==> src/rtl/wb_arb_pkg.sv <==
// Shared types for the writeback port arbiter: register-file widths, the FSM
// state encoding and the long-latency result entry held in the buffer.
package wb_arb_pkg;

    localparam int XLEN       = 32;
    localparam int REG_ADDR_W = 5;

    typedef enum logic {
        NORMAL = 1'b0,
        FORCE  = 1'b1
    } arb_state_e;

    typedef struct packed {
        logic [REG_ADDR_W-1:0] rd;
        logic [XLEN-1:0]       data;
    } ll_entry_t;

endpackage

==> src/rtl/wb_arb_fifo.sv <==
// Small circular buffer of long-latency results; occupancy is exported so the
// arbiter can see one cycle ahead when the buffer is about to fill.
module wb_arb_fifo
    import wb_arb_pkg::*;
#(
    parameter  int DEPTH = 2,
    localparam int AW    = $clog2(DEPTH)
) (
    input  logic      clk,
    input  logic      rst,
    input  logic      push,
    input  ll_entry_t push_entry,
    input  logic      pop,
    output ll_entry_t head,
    output logic      full,
    output logic      empty,
    output logic [AW:0] count
);

    ll_entry_t     mem_q [DEPTH];
    logic [AW-1:0] wr_ptr_q, wr_ptr_d;
    logic [AW-1:0] rd_ptr_q, rd_ptr_d;
    logic [AW:0]   count_q, count_d;
    logic          wr_en, rd_en;

    assign full  = (count_q == (AW+1)'(DEPTH));
    assign empty = (count_q == '0);
    assign count = count_q;
    assign head  = mem_q[rd_ptr_q];

    assign wr_en = push && !full;
    assign rd_en = pop && !empty;

    always_comb begin
        wr_ptr_d = wr_ptr_q;
        rd_ptr_d = rd_ptr_q;
        count_d  = count_q;
        if (wr_en) wr_ptr_d = wr_ptr_q + AW'(1);
        if (rd_en) rd_ptr_d = rd_ptr_q + AW'(1);
        case ({wr_en, rd_en})
            2'b10:   count_d = count_q + (AW+1)'(1);
            2'b01:   count_d = count_q - (AW+1)'(1);
            default: count_d = count_q;
        endcase
    end

    always_ff @(posedge clk or negedge rst) begin
        if (!rst) begin
            wr_ptr_q <= '0;
            rd_ptr_q <= '0;
            count_q  <= '0;
        end else begin
            wr_ptr_q <= wr_ptr_d;
            rd_ptr_q <= rd_ptr_d;
            count_q  <= count_d;
        end
    end

    // Storage carries no reset; occupancy alone decides what is valid.
    always_ff @(posedge clk) begin
        if (wr_en) mem_q[wr_ptr_q] <= push_entry;
    end

endmodule

==> src/rtl/wb_port_arbiter.sv <==
// Shares the single register-file write port between the pipeline and buffered
// mul/div results. Optional same-cycle LL bypass: define WB_ARB_BYPASS_EN.
module wb_port_arbiter
    import wb_arb_pkg::*;
#(
    parameter int STARVE_LIMIT = 4,
    parameter int DEPTH        = 2
) (
    input  logic                  clk,
    input  logic                  rst,
    input  logic                  RegWriteEnD,
    input  logic [REG_ADDR_W-1:0] RdD,
    input  logic [XLEN-1:0]       ResultD,
    input  logic                  LL_Valid,
    input  logic [REG_ADDR_W-1:0] LL_Rd,
    input  logic [XLEN-1:0]       LL_Data,
    output logic                  LL_Ready,
    output logic                  RF_WE,
    output logic [REG_ADDR_W-1:0] RF_Rd,
    output logic [XLEN-1:0]       RF_WD,
    output logic                  StallW,
    output logic                  LL_Pending
);

    localparam int CW = $clog2(DEPTH) + 1;

    arb_state_e            state_q, state_d;
    logic [3:0]            starve_q, starve_d, starve_inc;
    logic                  pipe_act, ll_fire, ll_keep, bypass;
    logic                  push, pop;
    logic                  fifo_full, fifo_empty;
    logic [CW-1:0]         fifo_count;
    ll_entry_t             head, push_entry;
    logic                  we;
    logic [REG_ADDR_W-1:0] rd;
    logic [XLEN-1:0]       wd;
    logic                  stall;

    assign pipe_act   = RegWriteEnD && (RdD != '0);
    assign LL_Ready   = rst && !fifo_full;
    assign ll_fire    = LL_Valid && LL_Ready;
    assign ll_keep    = ll_fire && (LL_Rd != '0);
    assign push_entry = '{rd: LL_Rd, data: LL_Data};

`ifdef WB_ARB_BYPASS_EN
    assign bypass = ll_keep && fifo_empty && (state_q == NORMAL) && !pipe_act;
`else
    assign bypass = 1'b0;
`endif
    assign push = ll_keep && !bypass;

    wb_arb_fifo #(.DEPTH(DEPTH)) u_fifo (
        .clk        (clk),
        .rst        (rst),
        .push       (push),
        .push_entry (push_entry),
        .pop        (pop),
        .head       (head),
        .full       (fifo_full),
        .empty      (fifo_empty),
        .count      (fifo_count)
    );

    always_comb begin
        state_d    = state_q;
        starve_d   = starve_q;
        starve_inc = starve_q + 4'd1;
        pop        = 1'b0;
        we         = 1'b0;
        rd         = '0;
        wd         = '0;
        stall      = 1'b0;
        case (state_q)
            NORMAL: begin
                if (pipe_act) begin
                    we = 1'b1;
                    rd = RdD;
                    wd = ResultD;
                    if (!fifo_empty) begin
                        starve_d = starve_inc;
                        if (starve_inc >= 4'(STARVE_LIMIT)) state_d = FORCE;
                    end
                    // The push landing now fills the buffer while it is being passed over.
                    if (push && (fifo_count == CW'(DEPTH - 1))) state_d = FORCE;
                end else if (!fifo_empty) begin
                    we       = 1'b1;
                    rd       = head.rd;
                    wd       = head.data;
                    pop      = 1'b1;
                    starve_d = '0;
                end else if (bypass) begin
                    we = 1'b1;
                    rd = LL_Rd;
                    wd = LL_Data;
                end
            end
            FORCE: begin
                if (!fifo_empty) begin
                    we  = 1'b1;
                    rd  = head.rd;
                    wd  = head.data;
                    pop = 1'b1;
                end
                stall    = pipe_act;
                starve_d = '0;
                state_d  = NORMAL;
            end
            default: state_d = NORMAL;
        endcase
        if (fifo_empty) starve_d = '0;
    end

    always_ff @(posedge clk or negedge rst) begin
        if (!rst) begin
            state_q  <= NORMAL;
            starve_q <= '0;
        end else begin
            state_q  <= state_d;
            starve_q <= starve_d;
        end
    end

    // Outputs are forced quiet for as long as reset is held.
    assign RF_WE      = rst && we;
    assign RF_Rd      = rst ? rd : '0;
    assign RF_WD      = rst ? wd : '0;
    assign StallW     = rst && stall;
    assign LL_Pending = rst && !fifo_empty;

endmodule

==> config.mk <==
export PLATFORM = ihp-sg13g2
export DESIGN_NAME = wb_port_arbiter
export DESIGN_NICKNAME = d
export VERILOG_FILES = /design/src/rtl/wb_arb_pkg.sv /design/src/rtl/wb_arb_fifo.sv /design/src/rtl/wb_port_arbiter.sv
export SDC_FILE = /design/constraint.sdc
export NUM_CORES = 1
export LEC_CHECK = 0
export ABC_AREA = 1
export BUFFER_PORTS_ARGS = -buffer_cell sg13g2_buf_2
export CAP_MARGIN = 15
export CELL_PAD_IN_SITES_DETAIL_PLACEMENT = 0
export CELL_PAD_IN_SITES_GLOBAL_PLACEMENT = 1
export CORE_UTILIZATION = 43
export DETAILED_ROUTE_END_ITERATION = 16
export PLACE_DENSITY = 0.85
export SYNTH_ARGS = -nofsm -noshare
export SYNTH_HDL_FRONTEND = slang
export SYNTH_SLANG_ARGS = --single-unit
==> constraint.sdc <==
create_clock -name clk -period 1.05 [get_ports clk]
set_input_delay 0.21 -clock clk [delete_from_list [all_inputs] [get_ports clk]]
set_output_delay 0.21 -clock clk [all_outputs]
set_load 0.02 [all_outputs]
==> ihp-sg13g2_excerpts/config.mk <==
# Some lines of ihp-sg13g2/config.mk
# The design's config.mk overrides what is set with ?=.
export DONT_USE_CELLS += \
sg13g2_lgcp_1 \
sg13g2_sighold \
sg13g2_slgcp_1 \
sg13g2_dfrbp_2
export MIN_ROUTING_LAYER    ?= Metal2
export MAX_ROUTING_LAYER    ?= Metal5
==> ihp-sg13g2_excerpts/tech.lef <==
# Some lines of ihp-sg13g2/lef/sg13g2_tech.lef
LAYER Metal2
  TYPE ROUTING ;
  DIRECTION VERTICAL ;
  PITCH 0.48 ;
  WIDTH 0.20 ;
END Metal2
LAYER Metal3
  TYPE ROUTING ;
  DIRECTION HORIZONTAL ;
  PITCH 0.42 ;
  WIDTH 0.20 ;
END Metal3
LAYER Metal4
  TYPE ROUTING ;
  DIRECTION VERTICAL ;
  PITCH 0.48 ;
  WIDTH 0.20 ;
END Metal4
LAYER Metal5
  TYPE ROUTING ;
  DIRECTION HORIZONTAL ;
  PITCH 0.42 ;
  WIDTH 0.20 ;
END Metal5
# Some lines of ihp-sg13g2/lef/sg13g2_stdcell.lef
SITE CoreSite
  CLASS CORE ;
  SIZE 0.48 BY 3.78 ;
END CoreSite
==> ihp-sg13g2_excerpts/setRC.tcl <==
# Some lines of ihp-sg13g2/setRC.tcl
# kohm/um and pF/um, for estimates until the routed wires are extracted.
set_layer_rc -layer Metal2 -resistance 2.53519E-03 -capacitance 1.69121E-04
set_layer_rc -layer Metal3 -resistance 1.54329E-03 -capacitance 1.82832E-04
set_layer_rc -layer Metal4 -resistance 6.31424E-04 -capacitance 1.66454E-04
set_layer_rc -layer Metal5 -resistance 6.84051E-04 -capacitance 8.57431E-05
set_wire_rc -signal -resistance 2.07259E-03 -capacitance 1.73072E-04
set_wire_rc -clock -resistance 2.48603E-03 -capacitance 1.44812E-04
==> ihp-sg13g2_excerpts/cells.lib <==
/* Excerpt of the cell library that the flow read, with its values unchanged. Cells: for some kinds
   of gate, the type with the most instances after synthesis of the first run. Some cells of the
   worst setup path after synthesis of the first run are included. Some of that path's arcs have
   their delay table, with only the index points near the path's slews and loads. Other cells,
   attributes and tables are omitted. */
/* ihp-sg13g2/lib/sg13g2_stdcell_typ_1p20V_25C.lib */
library (sg13g2_stdcell_typ_1p20V_25C) {
  delay_model : table_lookup;
  capacitive_load_unit (1,pf);
  leakage_power_unit : "1pW";
  time_unit : "1ns";
  voltage_unit : "1V";
  nom_temperature : 25;
  nom_voltage : 1.2;
  operating_conditions (sg13g2_stdcell_typ_1p20V_25C) {
    process : 1;
    temperature : 25;
    voltage : 1.2;
  }
  lu_table_template (TIMING_DELAY_7x7ds1) {
    variable_1 : input_net_transition;
    variable_2 : total_output_net_capacitance;
  }
  cell (sg13g2_buf_4) {
    area : 14.5152;
    pin (X) {
      direction : "output";
      function : "A";
      timing () {
        related_pin : "A";
        timing_sense : positive_unate;
        timing_type : combinational;
        cell_fall (TIMING_DELAY_7x7ds1) {
          index_1 ("0.0186, 0.0966");
          index_2 ("0.001, 0.0936, 0.156");
          values ( \
            "0.0624446, 0.126646, 0.162059", \
            "0.0998451, 0.165055, 0.200625" \
          );
        }
      }
    }
    pin (A) {
      direction : "input";
      capacitance : 0.00370215;
    }
  }
  cell (sg13g2_dfrbpq_1) {
    area : 48.9888;
    cell_leakage_power : 510.516;
    pin (Q) {
      direction : "output";
      function : "IQ";
    }
    pin (CLK) {
      direction : "input";
      capacitance : 0.00276968;
    }
    pin (D) {
      direction : "input";
      capacitance : 0.00141962;
    }
    pin (RESET_B) {
      direction : "input";
      capacitance : 0.00508666;
    }
    ff (IQ,IQN) {
      clear : "RESET_B'";
      clocked_on : "CLK";
      next_state : "D";
    }
  }
  cell (sg13g2_inv_1) {
    area : 5.4432;
    cell_leakage_power : 63.0032;
    pin (Y) {
      direction : "output";
      function : "!(A)";
      timing () {
        related_pin : "A";
        timing_sense : negative_unate;
        timing_type : combinational;
        cell_fall (TIMING_DELAY_7x7ds1) {
          index_1 ("0.0186, 0.0966");
          index_2 ("0.001, 0.0234");
          values ( \
            "0.0198838, 0.0721482", \
            "0.0396842, 0.11785" \
          );
        }
      }
    }
    pin (A) {
      direction : "input";
      capacitance : 0.00286745;
    }
  }
  cell (sg13g2_nand2_1) {
    area : 7.2576;
    cell_leakage_power : 81.2456;
    pin (Y) {
      direction : "output";
      function : "!(A*B)";
      timing () {
        related_pin : "A";
        timing_sense : negative_unate;
        timing_type : combinational;
        cell_fall (TIMING_DELAY_7x7ds1) {
          index_1 ("0.0186, 0.0966, 0.174");
          index_2 ("0.001, 0.0234");
          values ( \
            "0.0301493, 0.124142", \
            "0.0529312, 0.165599", \
            "0.0657727, 0.201198" \
          );
        }
      }
      timing () {
        related_pin : "B";
        timing_sense : negative_unate;
        timing_type : combinational;
        cell_rise (TIMING_DELAY_7x7ds1) {
          index_1 ("0.0186, 0.0966, 0.174");
          index_2 ("0.001, 0.0234, 0.039");
          values ( \
            "0.0264791, 0.090237, 0.133536", \
            "0.0522366, 0.133473, 0.178013", \
            "0.0659379, 0.1681, 0.217453" \
          );
        }
      }
    }
    pin (A) {
      direction : "input";
      capacitance : 0.00288593;
    }
    pin (B) {
      direction : "input";
      capacitance : 0.00297812;
    }
  }
  cell (sg13g2_nor3_2) {
    area : 16.3296;
    pin (Y) {
      direction : "output";
      function : "!(A+B+C)";
      timing () {
        related_pin : "C";
        timing_sense : negative_unate;
        timing_type : combinational;
        cell_rise (TIMING_DELAY_7x7ds1) {
          index_1 ("0.0186, 0.0966");
          index_2 ("0.001, 0.0468, 0.078");
          values ( \
            "0.0462979, 0.253526, 0.390759", \
            "0.0695274, 0.282839, 0.420789" \
          );
        }
      }
    }
    pin (A) {
      direction : "input";
      capacitance : 0.00575969;
    }
    pin (B) {
      direction : "input";
      capacitance : 0.0057518;
    }
    pin (C) {
      direction : "input";
      capacitance : 0.00557185;
    }
  }
  cell (sg13g2_o21ai_1) {
    area : 9.072;
    cell_leakage_power : 126.64;
    pin (Y) {
      direction : "output";
      function : "!((A1+A2)*B1)";
      timing () {
        related_pin : "A2";
        timing_sense : negative_unate;
        timing_type : combinational;
        cell_rise (TIMING_DELAY_7x7ds1) {
          index_1 ("0.0186, 0.0966");
          index_2 ("0.001, 0.0234");
          values ( \
            "0.0584838, 0.216364", \
            "0.0878974, 0.251992" \
          );
        }
      }
    }
    pin (A1) {
      direction : "input";
      capacitance : 0.00337155;
    }
    pin (A2) {
      direction : "input";
      capacitance : 0.0033406;
    }
    pin (B1) {
      direction : "input";
      capacitance : 0.00320963;
    }
  }
}
==> Cells and area after synthesis of the first run, for the excerpt's cell types <==
{ "synth_cell_usage": {"columns": ["cell_type", "count", "total_area_um2"], "rows": [
  ["o21ai_1", 148, 1342.7],
  ["nand2_1", 89, 645.9],
  ["dfrbpq_1", 83, 4066.1],
  ["inv_1", 80, 435.5],
  ["buf_4", 5, 72.6],
  ["nor3_2", 2, 32.7],
  ["other types (19)", 140, 1774.5],
  ["all cells", 547, 8369.8]
]} }

==> Cell delays on the worst setup path before layout of the first run <==
No wires, ideal clock.
{ "synth_launch": {"path_type": "input -> output", "port_arrival_ns": 0.2100} }
{ "synth_arcs": {"columns": ["cell_type", "arc", "edge_in_out", "input_slew_ns", "output_load_pF", "arc_delay_ns", "t_out_ns"], "rows": [
  ["inv_1", "A->Y", "rise->fall", 0.0000, 0.0090, 0.0316, 0.2416],
  ["nand2_1", "B->Y", "fall->rise", 0.0300, 0.0030, 0.0362, 0.2778],
  ["nor2b_1", "A->Y", "rise->fall", 0.0279, 0.0081, 0.0419, 0.3196],
  ["nor3_2", "C->Y", "fall->rise", 0.0389, 0.0088, 0.0878, 0.4074],
  ["nand2_1", "A->Y", "rise->fall", 0.0933, 0.0036, 0.0647, 0.4721],
  ["buf_4", "A->X", "fall->fall", 0.0465, 0.0327, 0.0979, 0.5700],
  ["buf_4", "A->X", "fall->fall", 0.0402, 0.0315, 0.0941, 0.6641],
  ["o21ai_1", "A2->Y", "fall->rise", 0.0392, 0.0200, 0.2016, 0.8656]
]} }
{ "synth_path_end": {"arrival_time_ns": 0.8656, "required_time_ns": 0.8400, "setup_slack_ns": -0.0256} }

==> summary.md, run 1 <==
| Metric | Value |
|---|---|
| Status | finished with violations |
| Failing checks | fanout limit, setup timing |
| Worst skew pair latency | 0.29 ns |
| Max-fanout violation count | 1 |
| Reg2reg start | u_fifo.count[1] |
| Shortest period the worst path allows | 1.41 ns |
| CP required | between 0.8 and 0.9 ns |
| Metal2 usage | around 22% |
| Share of cells above drive strength 1 | between 30% and 40% |
| Place WS | -0.315 ns |
| Clock sinks | 83 |
| Seq cells post-synth | 83 |
| Die area | 30500 um^2 |
| Clock Skew | around 0.0051 ns |
| Average cell area after synthesis | ~15 um^2 |
| Slew Viols, Final | 0 |
| Residual DRC | 0 |
| Critical Path Source Type | flip-flop |
| Pwr dens | roughly 1200 nW/um^2 |
| TritonCTS clock tree | built |
| Yosys Warn Count | 1 |
| Metal3 WL | 6790 um |
| Io pins | 119 |
| Metal3 Use GR | roughly 11% |
| Vias | ~4200 |
| Post-route ant nets | 0 |
| Routed Metal2 length | between 10000 and 15000 um |
| Well tap count | 0 |
| Critical path arrival | around 1.2 ns |
| CTS root buf | buf_8 |
| Metal4 usage | 0% |
| Final hold vios | 0 |
| Nets | ~900 |
| Final Cycle Share | 134% |
| Final worst slack | -0.360 ns |
| Max-Cap Viols | 0 |
| Fill cells | 944 |
| Critical path endpoint category | output port |
| Final std cells w/o fill | approximately 850 |
| Setup crit start | state_q |
| Leakage | about 520 nW |
| Critical Setup Path Class | reg -> out |
| Diode count | 0 |
| Top area cells in the synthesized netlist | dfrbpq_1 49%, o21ai_1 16%, nand2_1 7.7%, nand2b_2 5.4%, inv_1 5.2% |
| Core ar. | approximately 19000 um^2 |
| Primary FF master, synth | dfrbpq_1 |
| Placement Cell Area | about 11000 um^2 |
| Pre-antenna DRT Iters | 4 |
| Yosys cell types | 25 |
| Final WL | approximately 18000 um |
| Crit-path max FO | 8 |
| Cells after Synth | between 500 and 600 |
| Final setup vio count | about 120 |
| Initial Util | about 44% |
| Sum Neg Setup Slack | -19.57 ns |
| TritonCTS buffer count | 17 |
| Design Power | 15.3 mW |
| P&R area growth vs syn | 48.5% |
| GRT Max-Usage Layer | Metal2 |
| WL/cell | roughly 22 um |
| Max transition margin | ~91% |
| GPL Wtd Cong | roughly 0.50 |
| Clk pin slew, worst setup/hold paths | about 0.03 ns |
| Post-Layout Inst Area | about 12000 um^2 |
| Tot GR Track Use | ~8.0% |
| Share of the core filled with cells | around two thirds |
| Post-Syn Area | approximately 8400 um^2 |
| Fmax | just over 700 MHz |
| HP Start | LL_Data[16] |
| GRT overflow | 0 |
| Die width | roughly 170 um |
| VDD IR max | ~17 mV |
| Dpl cells | about 790 |
| Worst hold path type | in -> reg |
| Final hold slack | 0.108 ns |
| Cell taking the most area after synthesis | dfrbpq_1 |
| Worst Tran Pin Value | 0.223 ns |
| Chip height | around 170 um |
| Largest net degree at the start of global routing | 17 |
| Vias in the first global route | between 4000 and 5000 |
| First-pass GRT wire length | between 20000 and 30000 um |
| Top cell type's share of synthesized area | approximately half |
| FP Rows | 36 |
| RSZ-0062 raised after global routing | yes |
| Commonest non-fill, non-tap cell in the layout | o21ai_1 |
| Register area share after synthesis | a little under 50% |
| Antenna violations before repair | 0 |
| PortBufs | about 120 |
| H-tree Lvls | 4 |
| Metal4 routed WL | between 200 and 300 um |
| Maximum buffer depth of the clock tree | 2 |
| Commonest cells after routing, fill and taps aside | 148 x o21ai_1, 135 x buf_2, 91 x inv_1 |
| Initial drt markers | 179 |
| Vias per inst | between 4 and 5 |
| Hpwl dp | 13700 um |
-- critical path, stage by stage (launching register included) --
cell and delay (ns):
dfrbpq_2 0.19, buf_2 0.08, nor3_2 0.12, nand2_2 0.09
buf_8 0.11, buf_8 0.09, o21ai_1 0.11, buf_2 0.13
-- synth_stat cells, types with 2 or more instances --
cell type / number
xor2_1: 2
inv_4: 2
a21oi_1: 2
buf_2: 5
nand2b_1: 44
nor2_1: 10
inv_1: 80
buf_1: 5
nor2_2: 4
o21ai_1: 148
nand2_1: 89
buf_8: 15
nand3_1: 7
nand2b_2: 31
xnor2_1: 2
nor3_2: 2
nand2_2: 3
buf_16: 3
dfrbpq_1: 83
buf_4: 5
-- registers in the layout, summed over array words and instances (netlist names) --
| signal | count |
|---|---|
| starve_q | 4 |
| u_fifo.count | 2 |
| u_fifo.rd_ptr_q | 1 |
| state_q | 1 |
| u_fifo.wr_ptr_q | 1 |
| u_fifo.mem_q | 74 |
-- where the power goes --
part | switching [mW] | internal, mW | total, mW
sequential | 0.493 | 6.23 | 6.72
clock | 1.05 | 2.31 | 3.37
combinational | 2.19 | 3.04 | 5.23
-- cells by family after synthesis --
group / after synthesis / synth area share, %
AOI/OAI and AO/OA: 150 / 16.3
buffers and inverters: 116 / 13.2
xor gates and xnor gates: 4 / 0.694
and+or+nand+nor: 193 / 21.1
DFF: 83 / 48.6
other: 1 / 0.0867
-- final timing paths --
path	end	slack [ns]	depth (start not counted)
worst max-delay path	RF_WD[18]	-0.36	7
worst min-delay path	u_fifo.mem_q[1][16]	0.11	3
worst max register to register	u_fifo.mem_q[1][6]	-0.17	12
worst min register to register	starve_q[0]	0.27	1
max in group asynchronous	u_fifo.rd_ptr_q	0.63	2
min in group asynchronous	u_fifo.count[0]	0.23	2
-- repair_timing --
action	4_1_cts	5_1_grt
setup endpoints to repair	103	119
cloned	0	0
gates resized for setup	63	56
pin swaps	15	25
setup buffers	21	18
hold buffers	0	0
-- per-layer routing --
metal / part of all wire (%) / vias to the layer above
Metal1: - / 2303
Metal2: 61 / 1872
Metal3: 37 / 52
Metal4: 1.4 / 0
Metal5: 0 / -
-- cell type report --
type                    instances  area, um^2  area share (%)
clock buffers                  17         749            6.03
clock inverters                13        70.8           0.569
inverters                      83         472            3.79
multi-input cells             347        3280            26.4
flip-flops and latches         83        4070            32.8
tie cells                      74         537            4.32
repair buffers                229        3250            26.2
(Power assumes the default switching activity.)
==> run 2: changes to the inputs <==
ABC_AREA = 0   (was 1)
CORE_UTILIZATION = 44   (was 43)
PLACE_DENSITY = 0.84   (was 0.85)
==> summary.md, run 2 <==
| Metric | Value |
|---|---|
| Initial Util | 45.1% |
| PortBufs | around 120 |
| Failing checks | fanout limit, setup timing |
| Diode count | 0 |
| Max-fanout violation count | 1 |
| Worst Tran Pin Value | ~0.23 ns |
| Primary FF master, synth | dfrbpq_1 |
| Register area share after synthesis | 53.5% |
| Final worst slack | -0.444 ns |
| Place WS | -0.245 ns |
| Critical path endpoint category | output port |
| Share of cells above drive strength 1 | a little under two fifths |
| GRT overflow | 0 |
| CP max stage cell | dfrbpq_2 |
| VDD IR max | 13.8 mV |
| Crit-path max FO | 7 |
| GPL Wtd Cong | roughly 0.54 |
| Worst path most repeated cell | buf_8 |
| Nets | 686 |
| Most instantiated cells after synthesis | 111 x mux2_1, 83 x dfrbpq_1, 40 x inv_1, 37 x a22oi_1, 8 x nor2_1 |
| Vias per inst | around 5.2 |
| Post-route ant nets | 0 |
| Vias in the first global route | between 3000 and 4000 |
| Average cell area after synthesis | 22.6 um^2 |
| CP peak stage delay | roughly 0.19 ns |
| RSZ-0062 raised after global routing | yes |
| Critical-path cell list | buf_8, o21ai_1, nor2_2, buf_8, buf_8, a22oi_1, inv_2, buf_8 |
| Cell taking the most area after synthesis | dfrbpq_1 |
| Hold-fix buffers at CTS | 0 |
| Initial drt markers | 180 |
| Clock sinks | just over 80 |
| Vias | ~3200 |
| FP Rows | 34 |
| Core ar. | between 15000 and 20000 um^2 |
| Clk pin slew, worst setup/hold paths | ~0.040 ns |
| Leakage | 461 nW |
| Critical Setup Path Class | reg -> out |
| Io pins | about 120 |
| Commonest non-fill, non-tap cell in the layout | mux2_1 |
| First-pass GRT wire length | ~25000 um |
| Yosys Warn Count | 1 |
| Chip height | ~170 um |
| Critical path arrival | about 1.3 ns |
| Final Cycle Share | 142% |
| Top area cells in the synthesized netlist | dfrbpq_1 54%, mux2_1 27%, a22oi_1 5.3%, buf_16 3.6%, inv_1 2.9% |
| Final std cells w/o fill | between 600 and 700 |
| Post-Syn Area | between 7000 and 8000 um^2 |
| Worst skew pair latency | approximately 0.34 ns |
| Slew Viols, Final | 0 |
| CP required | between 0.8 and 0.9 ns |
| Final hold vios | 0 |
| Maximum buffer depth of the clock tree | 2 |
| Largest net degree at the start of global routing | 17 |
| TritonCTS buffer count | 17 |
| WL/cell | 26.2 um |
| Pwr dens | about 1200 nW/um^2 |
| Final WL | around 16000 um |
| Die area | roughly 28000 um^2 |
| Commonest cells after routing, fill and taps aside | 111 x mux2_1, 86 x buf_8, 86 x buf_2 |
| Top reg by flops | u_fifo.mem_q |
| Fmax | roughly 670 MHz |
| Worst hold path type | in -> reg |
| Residual DRC | 0 |
| Status | finished with violations |
| Cells after Synth | around 340 |
| Seq cells post-synth | 83 |
| Max-Cap Viols | 0 |
| P&R area growth vs syn | 52.1% |
| Max reg flops | 74 |
| Tot GR Track Use | around 8% |
| Final setup vio count | ~120 |
| Most frequent cell after synthesis | mux2_1 |
| Well tap count | 0 |
| Clock Skew | ~0.0076 ns |
| Antenna violations before repair | 0 |
| Die width | approximately 170 um |
| CTS root buf | buf_4 |
| Max transition margin | roughly nine tenths |
| TritonCTS clock tree | built |
| Shortest period the worst path allows | roughly 1.5 ns |
| Dpl cells | between 500 and 600 |
| H-tree Lvls | 4 |
| Pre-antenna DRT Iters | 4 |
| Critical Path Source Type | flip-flop |
| Top cell type's share of synthesized area | a little over half |
| Hpwl dp | between 10000 and 15000 um |
| Fill cells | about 730 |
| Yosys cell types | 27 |
-- run 2: cell types whose count changed after synthesis, moves of 4 or more --
cell | previous run | this run
mux2_1 | 0 | 111
nor2_2 | 4 | 0
nand2_1 | 89 | 5
nand2b_2 | 31 | 0
nand3_1 | 7 | 2
buf_8 | 15 | 3
nand2b_1 | 44 | 3
inv_1 | 80 | 40
o21ai_1 | 148 | 4
a22oi_1 | 0 | 37
-- run 2: routing by layer --
| metal | wire length, um | share of wire (%) | track usage (%) | vias to the layer above |
|---|---|---|---|---|
| Metal1 | - | - | - | 1736 |
| Metal2 | 10200 | 63 | 23.2 | 1458 |
| Metal3 | 5860 | 36 | 10.5 | 34 |
| Metal4 | 148 | 0.91 | 0 | 0 |
| Metal5 | 0 | 0 | 0 | - |
-- run 2: cell families after synthesis --
| family | Yosys count | synth area share [%] |
|---|---|---|
| AO/OA/AOI/OAI | 46 | 6.43 |
| XOR/XNOR | 6 | 1.15 |
| other | 1 | 0.0955 |
| buffers and inverters | 61 | 8.83 |
| multiplexers | 111 | 26.5 |
| AND/OR/NAND/NOR | 29 | 3.49 |
| flip-flops | 83 | 53.5 |
-- run 2: worst max-delay path, delay by kind of cell (launching register included) --
family                 cells  cell delay [ns]
buffers and inverters      5             0.39
AO/OA/AOI/OAI              2             0.26
flip-flops                 1             0.19
AND/OR/NAND/NOR            1             0.10
-- run 2: timing repair --
action,4_1_cts,5_1_grt
setup buffers,16,5
setup endpoints to repair,115,117
pin swaps,34,12
gates resized for setup,91,17
-- run 2: worst paths after layout --
kind | from | endpoint | slack, ns | cells after the start
setup / recovery | u_fifo.count[0] | RF_WD[4] | -0.44 | 8
hold / removal | LL_Data[26] | u_fifo.mem_q[0][26] | 0.07 | 2
setup reg to reg | u_fifo.count[1] | u_fifo.mem_q[0][18] | -0.24 | 9
hold reg to reg | starve_q[0] | starve_q[0] | 0.29 | 1
max in group asynchronous | rst | starve_q[1] | 0.55 | 4
min in group asynchronous | rst | u_fifo.count[0] | 0.28 | 3
-- run 2: cell type report --
class	instances	area [um^2]	share of cell area, %
Multi-Input combinational cell	192	2880	24.9
Clock inverter	13	70.8	0.612
Timing Repair Buffer	200	3320	28.7
Sequential cell	83	4070	35.2
Clock buffer	19	406	3.52
Tie cell	74	537	4.65
Inverter	40	274	2.37
-- run 2: power by group --
group / switching (mW) / internal [mW]
Combinational: 1.47 / 2.96
Sequential: 0.511 / 6.30
Clock: 0.858 / 1.21
Total: 2.83 / 10.5
-- run 2: metrics by stage --
stage	hold slack, ns	instance area, um^2	setup TNS [ns]	total power [mW]	util [%]
detailed placement	0.290	9680	-20.32	10.4	57.5
CTS	0.0523	11400	-23.76	13.3	67.6
global route	0.0285	11600	-39.20	13.9	68.6
global placement	0.284	9680	-16.44	10.3	57.5
finish	0.0698	11600	-30.47	13.3	68.6
floorplan	0.270	8340	-8.37	9.30	-
==> run 3: changes to the inputs <==
CELL_PAD_IN_SITES_DETAIL_PLACEMENT = unset   (was 0)
CELL_PAD_IN_SITES_GLOBAL_PLACEMENT = unset   (was 1)
CORE_UTILIZATION = 50   (was 44)
PLACE_DENSITY = 0.79   (was 0.84)
==> summary.md, run 3 (same netlist as run 2, synthesis figures left out) <==
| Metric | Value |
|---|---|
| HP Start | LL_Data[12] |
| Fill cells | 534 |
| First-pass GRT wire length | around 25000 um |
| Design Power | about 13 mW |
| Max reg flops | 74 |
| Commonest cells after routing, fill and taps aside | 111 x mux2_1, 83 x buf_8, 82 x buf_2 |
| Pre-antenna DRT Iters | 4 |
| Largest net degree at the start of global routing | 17 |
| Dpl cells | roughly 570 |
| Vias in the first global route | around 3600 |
| Sum of buffers and inverters on the critical path | 4 |
| Die area | about 25000 um^2 |
| Post-Layout Inst Area | between 10000 and 15000 um^2 |
| Clk pin slew, worst setup/hold paths | 0.04 ns |
| Placement Cell Area | ~9600 um^2 |
| TritonCTS buffer count | 17 |
| CP peak stage delay | about 0.18 ns |
| Tot GR Track Use | a little under a tenth |
| Final std cells w/o fill | between 600 and 700 |
| Slew Viols, Final | 0 |
| Max-fanout violation count | 1 |
| Diode count | 0 |
| WL/cell | 27.6 um |
| Commonest non-fill, non-tap cell in the layout | mux2_1 |
| Critical path arrival | roughly 1.3 ns |
| Reg2reg path depth | 12 |
| Critical path endpoint category | output port |
| Critical Path Source Type | flip-flop |
| Worst path most repeated cell | buf_8 |
| Hold-fix buffers at CTS | 0 |
| Share of cells above drive strength 1 | roughly 37% |
| Hpwl dp | roughly 12000 um |
| Final WL | about 17000 um |
| Status | finished with violations |
| PortBufs | about 120 |
| Well tap count | 0 |
| Pwr dens | around 1100 nW/um^2 |
| Critical Setup Path Class | reg -> out |
| Crit-path max FO | 8 |
| CP required | 0.84 ns |
| Top reg by flops | u_fifo.mem_q |
| Clock sinks | 83 |
| H-tree Lvls | 4 |
| Reg2reg start | u_fifo.count[0] |
| Vias | ~3300 |
| Post-route ant nets | 0 |
| Worst hold path type | in -> reg |
| Maximum buffer depth of the clock tree | 2 |
| WHS Endpoint | u_fifo.mem_q[1][12] |
| GRT overflow | 0 |
| P&R area growth vs syn | 54.0% |
| Share of the core filled with cells | just under 80% |
| Vias per inst | between 5 and 6 |
| Critical-path cell list | nand2b_2, a21oi_2, and2_2, buf_8, buf_16, a22oi_1, inv_1, buf_8 |
| CTS root buf | buf_4 |
| GPL Wtd Cong | 0.509 |
| RR Endpoint | u_fifo.count[0] |
| Leakage | between 300 and 400 nW |
| VDD IR max | 10.3 mV |
| Max transition margin | 90.3% |
| Failing checks | fanout limit, setup timing |
| Initial Util | 51.1% |
| Fmax | between 600 and 700 MHz |
| Final hold vios | 0 |
| Io pins | about 120 |
| Sum Neg Setup Slack | -29.06 ns |
| Clock Skew | ~0.0032 ns |
| Shortest period the worst path allows | about 1.5 ns |
| Worst Tran Pin Value | roughly 0.24 ns |
| Setup slack, reg-to-reg | -0.22 ns |
| Final setup vio count | ~120 |
| TritonCTS clock tree | built |
| Final Cycle Share | 145% |
| Residual DRC | 0 |
| Nets | slightly below 700 |
| Die width | about 160 um |
| Final worst slack | -0.472 ns |
| Worst skew pair latency | ~0.33 ns |
| Hold path cells | 2 |
| CP delay by family, top | buffers and inverters |
| Chip height | 158 um |
| Antenna violations before repair | 0 |
| RSZ-0062 raised after global routing | yes |
| CP max stage cell | dfrbpq_1 |
| FP Rows | 32 |
| Initial drt markers | about 160 |
| Max-Cap Viols | 0 |
| Core ar. | roughly 15000 um^2 |
run 3: metrics by stage:
step                      setup WS [ns]  hold slack, ns
after floorplan                  -0.127           0.270
after global placement           -0.235           0.288
after detailed placement         -0.251           0.293
after CTS                        -0.467          0.0570
after global routing             -0.572          0.0500
final                            -0.472          0.0752
run 3: layout make-up:
class	instances	area [um^2]	area share, %
Sequential cell	83	4070	34.8
Timing Repair Buffer	208	3480	29.7
Clock buffer	17	392	3.35
Multi-Input combinational cell	192	2890	24.7
Inverter	40	274	2.34
Tie cell	74	537	4.59
Clock inverter	13	70.8	0.604
run 3: worst max path at each step:
stage                               start             endpoint  slack (ns)  depth (start not counted)
final                             state_q             RF_WD[0]       -0.47                          8
after global routing      u_fifo.count[1]             RF_WD[8]       -0.57                          8
after CTS                 u_fifo.count[1]            RF_WD[10]       -0.47                          8
after detailed placement           RdD[1]             RF_WD[9]       -0.25                          9
after global placement             RdD[1]             RF_WD[7]       -0.24                          9
after floorplan           u_fifo.count[0]  u_fifo.mem_q[0][10]       -0.13                          8
run 3: report_power, final:
part | switching, mW | internal, mW | total (mW)
clock | 0.847 | 1.18 | 2.03
sequential | 0.542 | 6.31 | 6.85
combinational | 1.52 | 2.94 | 4.46
run 3: metal layers:
| metal | wire [um] | global-route usage [%] | up-vias |
|---|---|---|---|
| Metal4 | 275 | 0.183 | 0 |
| Metal5 | 0 | 0 | - |
| Metal2 | 10800 | 26.2 | 1546 |
| Metal1 | - | - | 1745 |
| Metal3 | 6220 | 12.0 | 49 |
run 3: repair_timing:
item	CTS	global route
endpoints found under the setup margin	113	123
pin swaps	36	19
gates resized for setup	89	30
setup buffers	31	7
cloned	0	0
run 3: worst reg2reg max path, stage by stage, from the launching register on:
cell and delay (ns):
dfrbpq_2 0.19, nand2b_1 0.09, buf_1 0.08, buf_1 0.07, buf_1 0.07, buf_1 0.06
buf_1 0.07, buf_1 0.06, buf_1 0.07, buf_1 0.07, buf_1 0.06, o21ai_1 0.11
xor2_1 0.13
